### src/rtl/uart_rx_param.sv
// Parametrised oversampling UART receiver with majority-vote sampling,
// parity/framing detection and a valid/ready output holding register.
module uart_rx_param #(
  parameter int DATA_BITS   = 8,
  parameter int OSR         = 8,
  parameter int PARITY_MODE = 0
) (
  input  logic                 clk,
  input  logic                 rst,
  input  logic                 ena,
  input  logic                 rx,
  output logic [DATA_BITS-1:0] data_out,
  output logic                 valid_out,
  input  logic                 ready_in,
  output logic                 parity_err,
  output logic                 frame_err,
  output logic                 overrun,
  output logic [2:0]           state_out
);

  localparam int CW  = $clog2(OSR);
  localparam int BW  = $clog2(DATA_BITS);
  localparam int MID = OSR / 2;

  localparam logic [CW-1:0] C_M0    = CW'(MID - 1);
  localparam logic [CW-1:0] C_M1    = CW'(MID);
  localparam logic [CW-1:0] C_M2    = CW'(MID + 1);
  localparam logic [CW-1:0] C_LAST  = CW'(OSR - 1);
  localparam logic [BW-1:0] C_BLAST = BW'(DATA_BITS - 1);
  localparam logic          HAS_PAR = (PARITY_MODE != 0);
  localparam logic          ODD_PAR = (PARITY_MODE == 2);

  typedef enum logic [2:0] {
    S_IDLE   = 3'd0,
    S_START  = 3'd1,
    S_DATA   = 3'd2,
    S_PARITY = 3'd3,
    S_STOP   = 3'd4
  } state_t;

  state_t               r_state;
  state_t               w_state_nxt;
  logic                 r_rx_meta;
  logic                 r_rx_s;
  logic [CW-1:0]        r_cnt;
  logic [CW-1:0]        w_cnt_nxt;
  logic [BW-1:0]        r_bit;
  logic [BW-1:0]        w_bit_nxt;
  logic [DATA_BITS-1:0] r_shift;
  logic [DATA_BITS-1:0] w_shift_nxt;
  logic                 r_perr;
  logic                 w_perr_nxt;
  logic                 r_s0;
  logic                 r_s1;
  logic                 w_s0_nxt;
  logic                 w_s1_nxt;
  logic                 w_maj;
  logic                 w_at_m2;
  logic                 w_at_last;
  logic                 w_commit;
  logic                 w_hs;

  logic [DATA_BITS-1:0] r_data;
  logic                 r_valid;
  logic                 r_perr_o;
  logic                 r_ferr_o;
  logic                 r_ovr;

  // Synchroniser runs every clock; ena only gates the frame logic.
  always_ff @(posedge clk or posedge rst) begin
    if (rst) begin
      r_rx_meta <= 1'b1;
      r_rx_s    <= 1'b1;
    end else begin
      r_rx_meta <= rx;
      r_rx_s    <= r_rx_meta;
    end
  end

  always_ff @(posedge clk or posedge rst) begin
    if (rst) begin
      r_state <= S_IDLE;
      r_cnt   <= '0;
      r_bit   <= '0;
      r_shift <= '0;
      r_perr  <= 1'b0;
      r_s0    <= 1'b0;
      r_s1    <= 1'b0;
    end else begin
      r_state <= w_state_nxt;
      r_cnt   <= w_cnt_nxt;
      r_bit   <= w_bit_nxt;
      r_shift <= w_shift_nxt;
      r_perr  <= w_perr_nxt;
      r_s0    <= w_s0_nxt;
      r_s1    <= w_s1_nxt;
    end
  end

  assign w_maj     = (r_s0 & r_s1) | (r_s0 & r_rx_s) | (r_s1 & r_rx_s);
  assign w_at_m2   = (r_cnt == C_M2);
  assign w_at_last = (r_cnt == C_LAST);

  always_comb begin
    w_state_nxt = r_state;
    w_cnt_nxt   = r_cnt;
    w_bit_nxt   = r_bit;
    w_shift_nxt = r_shift;
    w_perr_nxt  = r_perr;
    w_s0_nxt    = r_s0;
    w_s1_nxt    = r_s1;
    w_commit    = 1'b0;
    if (ena) begin
      if (r_state != S_IDLE) begin
        w_cnt_nxt = w_at_last ? '0 : r_cnt + 1'b1;
        if (r_cnt == C_M0) w_s0_nxt = r_rx_s;
        if (r_cnt == C_M1) w_s1_nxt = r_rx_s;
      end
      case (r_state)
        S_IDLE: begin
          if (!r_rx_s) begin
            w_state_nxt = S_START;
            w_cnt_nxt   = '0;
          end
        end
        S_START: begin
          if (w_at_m2 && w_maj) begin
            w_state_nxt = S_IDLE;
            w_cnt_nxt   = '0;
          end else if (w_at_last) begin
            w_state_nxt = S_DATA;
            w_bit_nxt   = '0;
          end
        end
        S_DATA: begin
          if (w_at_m2)
            w_shift_nxt = {w_maj, r_shift[DATA_BITS-1:1]};
          if (w_at_last) begin
            if (r_bit == C_BLAST)
              w_state_nxt = HAS_PAR ? S_PARITY : S_STOP;
            else
              w_bit_nxt = r_bit + 1'b1;
          end
        end
        S_PARITY: begin
          if (w_at_m2)
            w_perr_nxt = ODD_PAR ? ~^{r_shift, w_maj}
                                 :  ^{r_shift, w_maj};
          if (w_at_last)
            w_state_nxt = S_STOP;
        end
        S_STOP: begin
          // Leave before the stop bit ends so a back-to-back start is seen.
          if (w_at_m2) begin
            w_commit    = 1'b1;
            w_state_nxt = S_IDLE;
            w_cnt_nxt   = '0;
          end
        end
        default: begin
          w_state_nxt = S_IDLE;
          w_cnt_nxt   = '0;
          w_bit_nxt   = '0;
        end
      endcase
    end
  end

  assign w_hs = r_valid & ready_in;

  always_ff @(posedge clk or posedge rst) begin
    if (rst) begin
      r_data   <= '0;
      r_valid  <= 1'b0;
      r_perr_o <= 1'b0;
      r_ferr_o <= 1'b0;
      r_ovr    <= 1'b0;
    end else begin
      if (w_commit && (!r_valid || w_hs)) begin
        r_data   <= r_shift;
        r_perr_o <= HAS_PAR ? r_perr : 1'b0;
        r_ferr_o <= ~w_maj;
        r_valid  <= 1'b1;
      end else if (w_hs) begin
        r_valid  <= 1'b0;
      end
      if (w_commit && r_valid && !w_hs)
        r_ovr <= 1'b1;
      else if (w_hs)
        r_ovr <= 1'b0;
    end
  end

  assign data_out   = r_data;
  assign valid_out  = r_valid;
  assign parity_err = r_perr_o;
  assign frame_err  = r_ferr_o;
  assign overrun    = r_ovr;
  assign state_out  = r_state;

endmodule

### config.mk
export PLATFORM = asap7
export DESIGN_NAME = uart_rx_param
export DESIGN_NICKNAME = d
export VERILOG_FILES = /design/src/rtl/uart_rx_param.sv
export SDC_FILE = /design/constraint.sdc
export NUM_CORES = 1
export LEC_CHECK = 0
export ABC_AREA = 0
export BUFFER_PORTS_ARGS = -buffer_cell BUFx2_ASAP7_75t_R
export CAP_MARGIN = 5
export CORE_MARGIN = 2.5
export CORE_UTILIZATION = 53
export CORNER = WC
export CTS_CLUSTER_DIAMETER = 20
export DETAILED_ROUTE_END_ITERATION = 10
export PLACE_DENSITY = 0.77
export SLEW_MARGIN = 15
export SYNTH_ARGS = -nofsm -noshare
export SYNTH_HDL_FRONTEND = slang
export SYNTH_SLANG_ARGS = --single-unit
### constraint.sdc
# times in ps, capacitances in fF
create_clock -name clk -period 371 [get_ports clk]
set_input_delay 0 -clock clk [delete_from_list [all_inputs] [get_ports clk]]
set_output_delay 0 -clock clk [all_outputs]
set_load 10 [all_outputs]
# Word-level counts from Yosys, hierarchy flattened
# Index checks and enable logic that the tools add are counted.
dict set report classes {
  addsub 2
  n_eq_ne 18
  n_mux 25
  bitwise_logic 8
  reduce_logical 18
}
# operator count
set ops {}
lappend ops {{$mux 3} 16}
lappend ops {{$ne 2x2->1 const B} 8}
lappend ops {{$eq 3x3->1 const B} 5}
lappend ops {{$pmux 3 s5} 1}
lappend ops {{$pmux 3 s4} 1}
lappend ops {{$eq 3x2->1 const B} 3}
lappend ops {{$pmux 3 s3} 1}
lappend ops {{$reduce_and 3->1} 3}
lappend ops {{$reduce_and 7->1} 1}
lappend ops {{$add 3x1->3 const B} 2}
lappend ops {{$mux 1} 6}
lappend ops {{$reduce_and 6->1} 1}
lappend ops {{$and 1x1->1} 4}
lappend ops {{$logic_and 1x1->1} 4}
lappend ops {{$reduce_bool 2->1} 2}
lappend ops {{$eq 3x1->1 const B} 1}
lappend ops {{$logic_not 3->1} 1}
lappend ops {{$ne 3x3->1 const B} 1}
lappend ops {{$reduce_bool 3->1} 1}
lappend ops {{$reduce_or 3->1} 1}
lappend ops {{$logic_not 1->1} 2}
lappend ops {{$not 1->1} 2}
lappend ops {{$or 1x1->1} 2}
lappend ops {{$reduce_or 2->1} 1}
lappend ops {{$logic_or 1x1->1} 1}
dict set report totals {
  register_bits 32
  in_bits 5
  out_inout_bits 15
  word_cells 83
}

# Depth between registers and ports, before layout
# Gate-level depths: netlist of the first run.
dict set report logic_depth {
  depth_word 7
  depth_mapped 8
  depth_no_buf 5
}

# Worst setup path before layout of the first run
# Ideal clock, no wire load.
dict set report synth_path {
  path_type {register to register}
  from {reg r_cnt[0]}
  to {reg r_state[1] (netlist: state_out[1])}
  setup_ps 33.1
  arrival_time_ps 383.0
  required_time_ps 337.9
  setup_slack_ps -45.1
  path_stages_with_launch 7
  path_buffers 1
  period_less_slack_ps 416.1
  cell_sequence {DFFASRHQNx1 BUFx6f OR3x1 OA211x2 AOI211x1 AND5x1 OR3x2}
}
dict set report synth_via {
  elab_chain_len 4
  word_cells_on_any_way 10
  classes_between {eq/ne: 6; mux: 2; reduce/logical: 2}
}
# item line
set synth_rtl {}
lappend synth_rtl {{start: declaration} 45} ;# logic [CW-1:0] r_cnt;
lappend synth_rtl {{start signal: assignment} 91} ;# r_cnt <= w_cnt_nxt;
lappend synth_rtl {{$eq 3x3->1} 101} ;# assign w_at_m2 = (r_cnt == C_M2);
lappend synth_rtl {{$logic_and 1x1->1} 127} ;# if (w_at_m2 && w_maj) begin
lappend synth_rtl {{$ne 3x3->1 (no source line) / $mux 3 (equally long branches)} n/a}
lappend synth_rtl {{$reduce_and 7->1 (no source line) / $pmux 3 s5 (equally long branches)} n/a}
lappend synth_rtl {{end signal: assignment} 90} ;# r_state <= w_state_nxt;
lappend synth_rtl {{end: declaration} 41} ;# state_t r_state;
# Parallel ways exist; a longest one is shown, timed or not.
# A chain may end at the register's enable or synchronous reset.

# Worst setup path in the final report of the first run
dict set report layout_path {
  from {reg r_state[0] (netlist: state_out[0])}
  to {reg r_data[4] (netlist: data_out[4])}
}
dict set report layout_via {
  elab_chain_len 4
}
# item line
set layout_rtl {}
lappend layout_rtl {{$eq 3x3->1} 119} ;# case (r_state)
lappend layout_rtl {{$mux 1} 119}
lappend layout_rtl {{$mux 1} 113} ;# if (ena) begin
lappend layout_rtl {{$logic_and 1x1->1} 179} ;# if (w_commit && (!r_valid || w_hs)) begin
lappend layout_rtl {{end signal: assignment} 180} ;# r_data <= r_shift;
lappend layout_rtl {{end: declaration} 63} ;# logic [DATA_BITS-1:0] r_data;
# No other way between the ends.

==> results of run 1 <==
critical path, delay by kind of cell (launching register included):
kind / cells / cell delay (ps)
AND/OR/NAND/NOR: 4 / 146
flip-flops: 1 / 131
buffers and inverters: 1 / 39
AO/OA/AOI/OAI: 1 / 35
metrics by stage:
step	hold slack [ps]	TNS, ps
floorplan	-18.9	-260
detailed placement	6.94	-12.2
CTS	0.572	-32.8
finish	22.5	-82.4
global route	15.1	-139
global placement	6.88	-0.401
how the worst max path moves through the flow:
stage,from,endpoint,slack [ps],depth (start not counted)
CTS,state_out[0],r_s0,-9,5
global placement,state_out[1],r_cnt[1],-0.3,7
global route,state_out[0],r_s0,-15,5
floorplan,r_cnt[0],state_out[1],-45,6
detailed placement,state_out[0],state_out[1],-7,6
finish,state_out[0],data_out[4],-12,6
cells in the mapped netlist, types with 3 or more instances:
cell type,number
AND2x2,12
AND3x1,7
AND4x1,5
AO21x1,15
AOI21x1,10
BUFx2,4
BUFx6f,3
DFFASRHQNx1,32
INVx1,24
NAND2x1,14
NOR2x1,5
OA21x2,15
OAI21x1,3
OR3x1,9
repair_timing:
| item | CTS | global route |
|---|---|---|
| setup buffers | 7 | 3 |
| gates cloned | 0 | 1 |
| resized for setup | 4 | 12 |
| endpoints found under the hold margin | 20 | 1 |
| endpoints found under the setup margin | 21 | 25 |
| hold buffers | 14 | 1 |
| pin swaps | 8 | 8 |
logic make-up (layout without fill, tap and decap cells):
kind of cell / count (synthesis) / count (layout) / synth area share
buf+inv: 36 / 113 / 0.0868
other cells: 2 / 33 / 0.00340
flops: 32 / 32 / 0.472
fa+ha+maj: 1 / 1 / 0.00510
simple gates: 63 / 63 / 0.231
compound gates: 49 / 49 / 0.201
registers in the layout (all words and copies together) (netlist names):
| signal | cells |
|---|---|
| data_out | 8 |
| frame_err | 1 |
| overrun | 1 |
| r_shift | 8 |
| r_bit | 3 |
| r_rx_s | 1 |
| r_s1 | 1 |
| valid_out | 1 |
| state_out | 3 |
| r_rx_meta | 1 |
| r_cnt | 3 |
| r_s0 | 1 |
cell type report:
| cell class | count | area [µm²] |
|---|---|---|
| sequential | 32 | 12.1 |
| fill | 260 | 11.9 |
| multi-input combinational | 113 | 11.5 |
| timing repair buffer | 79 | 6.28 |
| tap | 50 | 1.46 |
| tie | 33 | 1.44 |
| inverter | 26 | 1.24 |
| clock buffer | 6 | 0.569 |
| clock inverter | 2 | 0.160 |
power by group:
group,total (mW),switching (mW),internal [mW]
logic,0.227,0.123,0.104
registers,0.109,0.0151,0.0938
clock network,0.0509,0.0292,0.0216
total,0.387,0.167,0.220
metal layers:
| metal | global-route usage | part of all wire |
|---|---|---|
| M6 | 0 | 0 |
| M3 | 0.0998 | 0.52 |
| M2 | 0.0971 | 0.35 |
| M7 | 0 | 0 |
| M4 | 0.0180 | 0.10 |
| M5 | 0.0135 | 0.028 |
==> flow_summary_export.csv, run 1 <==
group,metric,value,unit
status,outcome,"finished with violations",
status,violations,"negative setup slack",
die,die-width,12.0,µm
sta,maxSlewHeadroom,0.726,
routing,post_drt_wl_per_cell,1.57,µm
final_layout,nNetsFinal,295,
final_layout,drive_gt1_frac,0.457,
final_layout,finalInstanceArea,34.8,µm²
routing,drc,0,
cts,cts_htree_levels,2,
die,die_area,143,µm²
setup_path,worstSetupPathType,"reg -> reg",
final_layout,final_common_cell,"BUFx2",
sta,fin_ws,-11.9,ps
routing,routed_wl,534,µm
sta,setup_violations,12,
global_route,track_usage,0.0473,
cts,cts_tree,"built",
setup_path,worstSetupStartpointType,"flop",
routing,wl_m2,187,µm
setup_path,worstPathArrival,432,ps
setup_path,cp-end-kind,"flop",
setup_path,timing.rr.end,"data_out[4]",
routing,routed-wl-m4,54,µm
place,place_congestion,0.507,
global_route,grt_pass1_wl,879,µm
logic_synthesis,async_flop_share,1.00,
pwr,p_leak,378,nW
logic_synthesis,syn-mean-instance-area,0.140,µm²
final_layout,mostFrequentLayoutCells,"BUFx2, DFFASRHQNx1, TIEHIx1",
place,hpwl,383,µm
setup_path,cp_max_fo,6,
routing,first_iter_violations,97,
global_route,grt_overflow,0,
logic_synthesis,syn-cell-area,25.7,µm²
logic_synthesis,yosys_warnings,1,
cts,cts_buffers,5,
setup_path,critical_path_required,420,ps
routing,vias,2039,
setup_path,worstRegToRegCells,6,
place,io_buffers,18,
sta,finalCritPeriodShare,1.03,
setup_path,crit_chain,"NAND2x1 -> NOR2x2 -> AND4x2 -> BUFx6f -> NAND2x1 -> OA21x2",
final_layout,area_growth,35.4,%
worst_hold_path,min_to,"r_rx_meta",
setup_path,r2r_slack,-12,ps
sta,tightest_slew,87.6,ps
logic_synthesis,synth_top_cell_area_share,0.472,
die,die_h,12.0,µm
global_route,grt_pass1_vias,1919,
logic_synthesis,synth_cells,183,
cts,clkSinkCount,32,
sta,fin_crit,383,ps
setup_path,r2r-start,"state_out[0]",
place,place_ws,-7.28,ps
final_layout,stdcell_count,341,
worst_hold_path,min_path_type,"in -> reg",
logic_synthesis,yosys-top-cells-area,"DFFASRHQNx1, OA21x2, AO21x1, NAND2x1, AOI21x1",
logic_synthesis,ys.flop_type,"DFFASRHQNx1",
place,place_area,31.7,µm²
logic_synthesis,ys_ff_latch,32,
global_route,grt_max_degree,19,
final_layout,diodes,0,
cts,insertion_delay,79,ps
sta,hold_viol,0,
final_layout,final_util,0.746,
cts,clockBufferDepth,2,
sta,grt_setup_unrepaired,"true",
logic_synthesis,yosysSeqAreaShare,0.472,
die,num_io_pins,20,
pwr,vdd_drop_max,0.00288,V
routing,wl_m3,277,µm
pwr,p_total,387,µW
routing,viasPerCell,5.98,
die,core_area,46.7,µm²
cts,clkTransAtPathRegs,53,ps
cts,clock-root-buffer,"BUFx2",
worst_hold_path,hold_depth,5,
sta,slew_violations,0,
setup_path,crit_path_top_delay_cell,"DFFASRHQNx1",
logic_synthesis,yosys.area.top_type,"DFFASRHQNx1",
sta,clock_skew,9.02,ps
routing,dr.pass1.iters,3,
worst_hold_path,holdCritStartpoint,"rx",
sta,max_clock_freq,2610,MHz
setup_path,path_common_cell,"NAND2x1",
flow_run,maxCapViolCount,0,
die,initial_core_util,0.551,
place,dp.cells,307,
setup_path,crit_path_max_incr_delay,131,ps
logic_synthesis,synth_cell_types,35,
pwr,p_per_area,11100,nW/µm²
routing,postRouteAntennaNets,0,
die,rows,25,
No activity file was read; power rests on OpenSTA's default activity.
==> run 2: changes to the inputs <==
--- a/config.mk
+++ b/config.mk
@@ -14,6 +14,7 @@
 export CTS_CLUSTER_DIAMETER = 20
 export DETAILED_ROUTE_END_ITERATION = 10
 export PLACE_DENSITY = 0.77
+export SETUP_SLACK_MARGIN = 2.0
 export SLEW_MARGIN = 15
 export SYNTH_ARGS = -nofsm -noshare
 export SYNTH_HDL_FRONTEND = slang
==> run 2 against run 1 <==
  * The run still ends with negative setup slack unresolved
  * Die area stayed put
  * First-iteration DRC count shrank 39%
  * Clock-buffer cell count rose by 1
  * Routed wire length shrank 2.4%
  * Sequential share of layout area increased by 1.1 points
  * Fmax fell by 1.1%
  * Worst setup slack got worse by 4.2 ps
  * Clock power rose by 4.9%
  * Combinational power shrank 4%
  * Register-to-register slack got worse by 4 ps
  * Non-clock buffer count is 12 lower
  * Total power fell by 2.0%
  * Critical path type unchanged
  * Highest routed layer unchanged
==> flow_summary_export.csv, run 2 (synthesis results as in run 1) <==
group,metric,value,unit
setup_path,crit_path_max_incr_delay,102,ps
sta,clock_skew,8.02,ps
flow_run,maxCapViolCount,0,
place,hpwl,370,µm
sta,setup_violations,7,
status,outcome,"finished with violations",
sta,fin_ws,-16.1,ps
global_route,grt_overflow,0,
pwr,p_leak,362,nW
final_layout,diodes,0,
final_layout,stdcell_count,329,
setup_path,critical_path_required,423,ps
setup_path,cp-end-kind,"flop",
pwr,combPwrFrac,0.573,
die,rows,25,
cts,cts_buffers,5,
sta,hold_viol,0,
routing,viasPerCell,6.02,
global_route,grt_pass1_vias,1854,
die,initial_core_util,0.551,
setup_path,cp_num_buf_inv,1,
pwr,switchingPower,164,µW
cts,clockBufferDepth,2,
setup_path,path_common_cell,"OR3x1",
pwr,clkPwrFrac,0.141,
routing,dr.pass1.iters,4,
setup_path,worstPathArrival,439,ps
setup_path,worstSetupPathType,"reg -> reg",
global_route,grt_pass1_wl,857,µm
final_layout,nFillCells,264,
sta,fin_crit,387,ps
sta,tightest_slew,157,ps
final_layout,area_growth,31.4,%
pwr,p_sw_frac,0.431,
place,place_congestion,0.514,
place,dp.cells,300,
status,violations,"negative setup slack",
routing,first_iter_violations,59,
cts,cts_htree_levels,2,
final_layout,mostFrequentLayoutCells,"BUFx2, DFFASRHQNx1, TIEHIx1",
cts,cts_tree,"built",
setup_path,cp_max_fo,8,
pwr,p_total,379,µW
routing,post_drt_wl_per_cell,1.58,µm
worst_hold_path,min_path_type,"in -> async",
die,core_area,46.7,µm²
pwr,vdd_drop_max,0.00251,V
setup_path,worstSetupStartpointType,"flop",
pwr,p_int,216,µW
place,io_buffers,18,
setup_path,crit_chain,"BUFx6f -> AND3x4 -> OR3x1 -> OR3x1 -> NAND2x1 -> OA21x2",
final_layout,nNetsFinal,283,
cts,clkTransAtPathRegs,49,ps
routing,drc,0,
sta,grt_setup_unrepaired,"true",
pwr,seq_power_share,0.286,
routing,vias,1982,
routing,routed_wl,521,µm
final_layout,drive_gt1_frac,0.412,
cts,insertion_delay,77,ps
sta,maxSlewHeadroom,0.510,
final_layout,final_common_cell,"BUFx2",
routing,postRouteAntennaNets,0,
die,die_area,143,µm²
cts,clock-root-buffer,"BUFx2",
global_route,track_usage,0.0466,
cts,clkSinkCount,32,
sta,finalCritPeriodShare,1.04,
sta,slew_violations,0,
die,num_io_pins,20,
die,die-width,12.0,µm
setup_path,crit_family,"simple AND/OR/NAND/NOR gates",
pwr,p_per_area,11200,nW/µm²
sta,hold_ws,1.10,ps
final_layout,final_util,0.724,
global_route,grt_max_degree,24,
setup_path,crit_path_top_delay_cell,"DFFASRHQNx1",
die,die_h,12.0,µm
sta,max_clock_freq,2580,MHz
-- run 2: cell types whose count changed in the layout (fill, tap and decap cells not counted), sizes merged --
cell / previous run / this run
BUF: 85 / 74
INV: 28 / 27
-- run 2: per-layer routing --
layer	GRT usage	routed length, µm
M2	0.0996	190
M3	0.0977	273
M4	0.0160	43
M6	0	0
M7	0	0
M5	0.0114	14
-- run 2: final timing paths --
path,from,endpoint,slack (ps),cells past startpoint
setup / recovery,state_out[1],r_s0,-16,6
hold / removal,rst,state_out[1],1,4
setup reg to reg,state_out[1],r_s0,-16,6
hold reg to reg,r_rx_meta,r_rx_s,71,1
max in group asynchronous,rst,data_out[3],236,5
min in group clk,rx,r_rx_meta,22,5
-- run 2: stage by stage --
| stage | instance area [µm²] | worst slack (ps) | TNS (ps) |
|---|---|---|---|
| 6_report | 33.8 | -16.1 | -53.5 |
| 3_5_place_dp | 31.1 | -6.91 | -26.5 |
| 2_1_floorplan | 27.2 | -44.9 | -260 |
| 4_1_cts | 33.3 | -9.91 | -27.5 |
| 3_3_place_gp | 31.1 | -2.88 | -3.04 |
| 5_1_grt | 33.8 | -23.2 | -240 |
-- run 2: cell type report --
| type | count | area, µm² | share of cell area |
|---|---|---|---|
| flip-flops and latches | 32 | 12.1 | 0.359 |
| clock inverters | 1 | 0.0729 | 0.00216 |
| clock buffers | 7 | 0.714 | 0.0212 |
| multi-input cells | 113 | 11.3 | 0.335 |
| inverters | 26 | 1.24 | 0.0367 |
| repair buffers | 67 | 5.39 | 0.160 |
| well taps | 50 | 1.46 | 0.0432 |
| tie cells | 33 | 1.44 | 0.0427 |
-- run 2: what timing repair did --
item	4_1_cts	5_1_grt
setup endpoints to repair	24	28
setup buffers	4	4
gates cloned	1	0
pin swaps	3	5
gates resized for setup	7	3
endpoints found under the hold margin	28	0
hold buffers	12	0
-- run 2: power by group through the flow --
| stage | sequential (mW) | combinational, mW | clock [mW] |
|---|---|---|---|
| 2_1_floorplan | 0.109 | 0.164 | 0 |
| 3_3_place_gp | 0.110 | 0.204 | 0 |
| 3_5_place_dp | 0.110 | 0.204 | 0 |
| 4_1_cts | 0.109 | 0.212 | 0.0536 |
| 5_1_grt | 0.110 | 0.226 | 0.0566 |
| 6_report | 0.109 | 0.217 | 0.0534 |
-- run 2: tightest hold or removal path, stage by stage --
cell and delay, ps:
BUFx2 23, BUFx2 26, BUFx2 28, INVx2 60
==> run 3: changes to the inputs <==
--- a/config.mk
+++ b/config.mk
@@ -6,13 +6,14 @@
 export NUM_CORES = 1
 export LEC_CHECK = 0
 export ABC_AREA = 0
-export BUFFER_PORTS_ARGS = -buffer_cell BUFx2_ASAP7_75t_R
+export BUFFER_PORTS_ARGS = -buffer_cell BUFx4_ASAP7_75t_R
 export CAP_MARGIN = 5
 export CORE_MARGIN = 2.5
 export CORE_UTILIZATION = 53
 export CORNER = WC
 export CTS_CLUSTER_DIAMETER = 20
 export DETAILED_ROUTE_END_ITERATION = 10
+export HOLD_SLACK_MARGIN = 8.0
 export PLACE_DENSITY = 0.77
 export SETUP_SLACK_MARGIN = 2.0
 export SLEW_MARGIN = 15
==> run 3 against run 2 <==
  * The run still ends with negative setup slack unresolved
  * Sequential share of layout area fell by 1.5 points
  * Routed wire length fell by 2.3%
  * Sequential cell count unchanged
  * Die area did not move
  * Clock power shrank 1%
  * Non-clock buffer count grew 10
  * Highest routed layer unchanged
==> flow_summary_export.csv, run 3 (synthesis results as in run 1) <==
group,metric,value,unit
status,outcome,"finished with violations",
status,violations,"negative setup slack",
sta,setup_violations,18,
final_layout,nFillCells,245,
pwr,p_leak,401,nW
routing,vias,2015,
sta,tightest_slew,153,ps
final_layout,mostFrequentLayoutCells,"BUFx2, DFFASRHQNx1, TIEHIx1",
setup_path,worstPathArrival,425,ps
setup_path,cp_max_fo,8,
routing,viasPerCell,5.94,
worst_hold_path,min_path_type,"in -> async",
sta,fin_ws,-8.64,ps
final_layout,drive_gt1_frac,0.439,
global_route,grt_max_degree,23,
global_route,track_usage,0.0460,
flow_run,maxCapViolCount,0,
final_layout,final_common_cell,"BUFx2",
final_layout,diodes,0,
die,die_h,12.0,µm
final_layout,seqCellArea,12.1,µm²
sta,grt_setup_unrepaired,"true",
sta,tns,-79.6,ps
die,core_area,46.7,µm²
sta,hold_viol,0,
global_route,grt_pass1_vias,1864,
global_route,grt_overflow,0,
setup_path,critical_path_required,416,ps
die,die-width,12.0,µm
setup_path,r2r_slack,-9,ps
cts,insertion_delay,77,ps
setup_path,worstSetupPathType,"reg -> reg",
pwr,vdd_drop_max,0.00287,V
pwr,p_per_area,11400,nW/µm²
sta,finalCritPeriodShare,1.02,
final_layout,multi_input_area,11.5,µm²
die,initial_core_util,0.551,
die,rows,25,
final_layout,final_util,0.755,
die,num_io_pins,20,
routing,routed_wl,509,µm
sta,slew_violations,0,
cts,cts_buffers,5,
die,die_area,143,µm²
cts,clock-root-buffer,"BUFx2",
sta,clock_skew,8.21,ps
sta,fin_crit,380,ps
place,hpwl,389,µm
routing,postRouteAntennaNets,0,
final_layout,nNetsFinal,293,
cts,clkTransAtPathRegs,49,ps
final_layout,area_growth,37.0,%
setup_path,cp-end-kind,"flop",
cts,cts_tree,"built",
cts,clockBufferDepth,2,
routing,drc,0,
setup_path,worstSetupStartpointType,"flop",
routing,post_drt_wl_per_cell,1.50,µm
place,place_congestion,0.502,
place,io_buffers,18,
sta,maxSlewHeadroom,0.523,
routing,dr.pass1.iters,4,
routing,first_iter_violations,58,
sta,max_clock_freq,2630,MHz
cts,cts_htree_levels,2,
cts,clkSinkCount,32,
global_route,grt_pass1_wl,845,µm
## run 3: stage by stage
step                      hold slack (ps)  instance area (µm²)  power, mW  worst slack (ps)  cells
final                                14.2                 35.2      0.402             -8.64    339
after global routing                 12.5                 35.2      0.417             -16.5    339
after CTS                            11.4                 34.8      0.393             -10.9    337
after detailed placement             19.0                 32.0      0.326             -12.9    305
after global placement               18.6                 32.0      0.324             -7.95    305
after floorplan                     -18.9                 27.2      0.273             -44.9    214
## run 3: area by class of cell
class,count,area share
clock buffer,7,0.0203
sequential,32,0.344
clock inverter,1,0.00207
tie,33,0.0410
timing repair buffer,77,0.189
inverter,26,0.0352
multi-input combinational,113,0.327
tap,50,0.0414
## run 3: metal layers
layer,wire [µm],part of all wire,global-route usage
M2,181,0.36,0.0939
M3,262,0.51,0.0981
M4,50,0.098,0.0172
M5,15,0.029,0.0129
M6,0,0,0
M7,0,0,0
## run 3: what timing repair did
action / in CTS / in global routing
resized for setup: 8 / 5
setup buffers: 12 / 3
setup endpoints to repair: 28 / 31
cloned: 1 / 0
hold endpoints to repair: 27 / 0
pin swaps: 15 / 8
hold buffers: 11 / 0
## run 3: path summary, 6_finish.rpt
path,startpoint,to,cells past startpoint
min reg2reg,r_rx_meta,r_rx_s,1
max in group asynchronous,rst,data_out[2],5
min in group clk,ena,r_cnt[0],4
max reg2reg,state_out[1],r_shift[4],5
min,rst,r_bit[0],4
max,state_out[1],r_shift[4],5
## run 3: power by group
| group | total [mW] | leakage, nW | switching [mW] | internal, mW |
|---|---|---|---|---|
| Sequential | 0.108 | 75.6 | 0.0144 | 0.0938 |
| Clock | 0.0528 | 12.4 | 0.0270 | 0.0258 |
| Combinational | 0.241 | 313 | 0.125 | 0.115 |
## run 3: worst max-delay path, cell delays in order, from the launching register on
cell and delay (ps):
DFFASRHQNx1 123, BUFx3 49, BUFx2 37, OR5x1 79, BUFx6f 38, AOI21x1 20
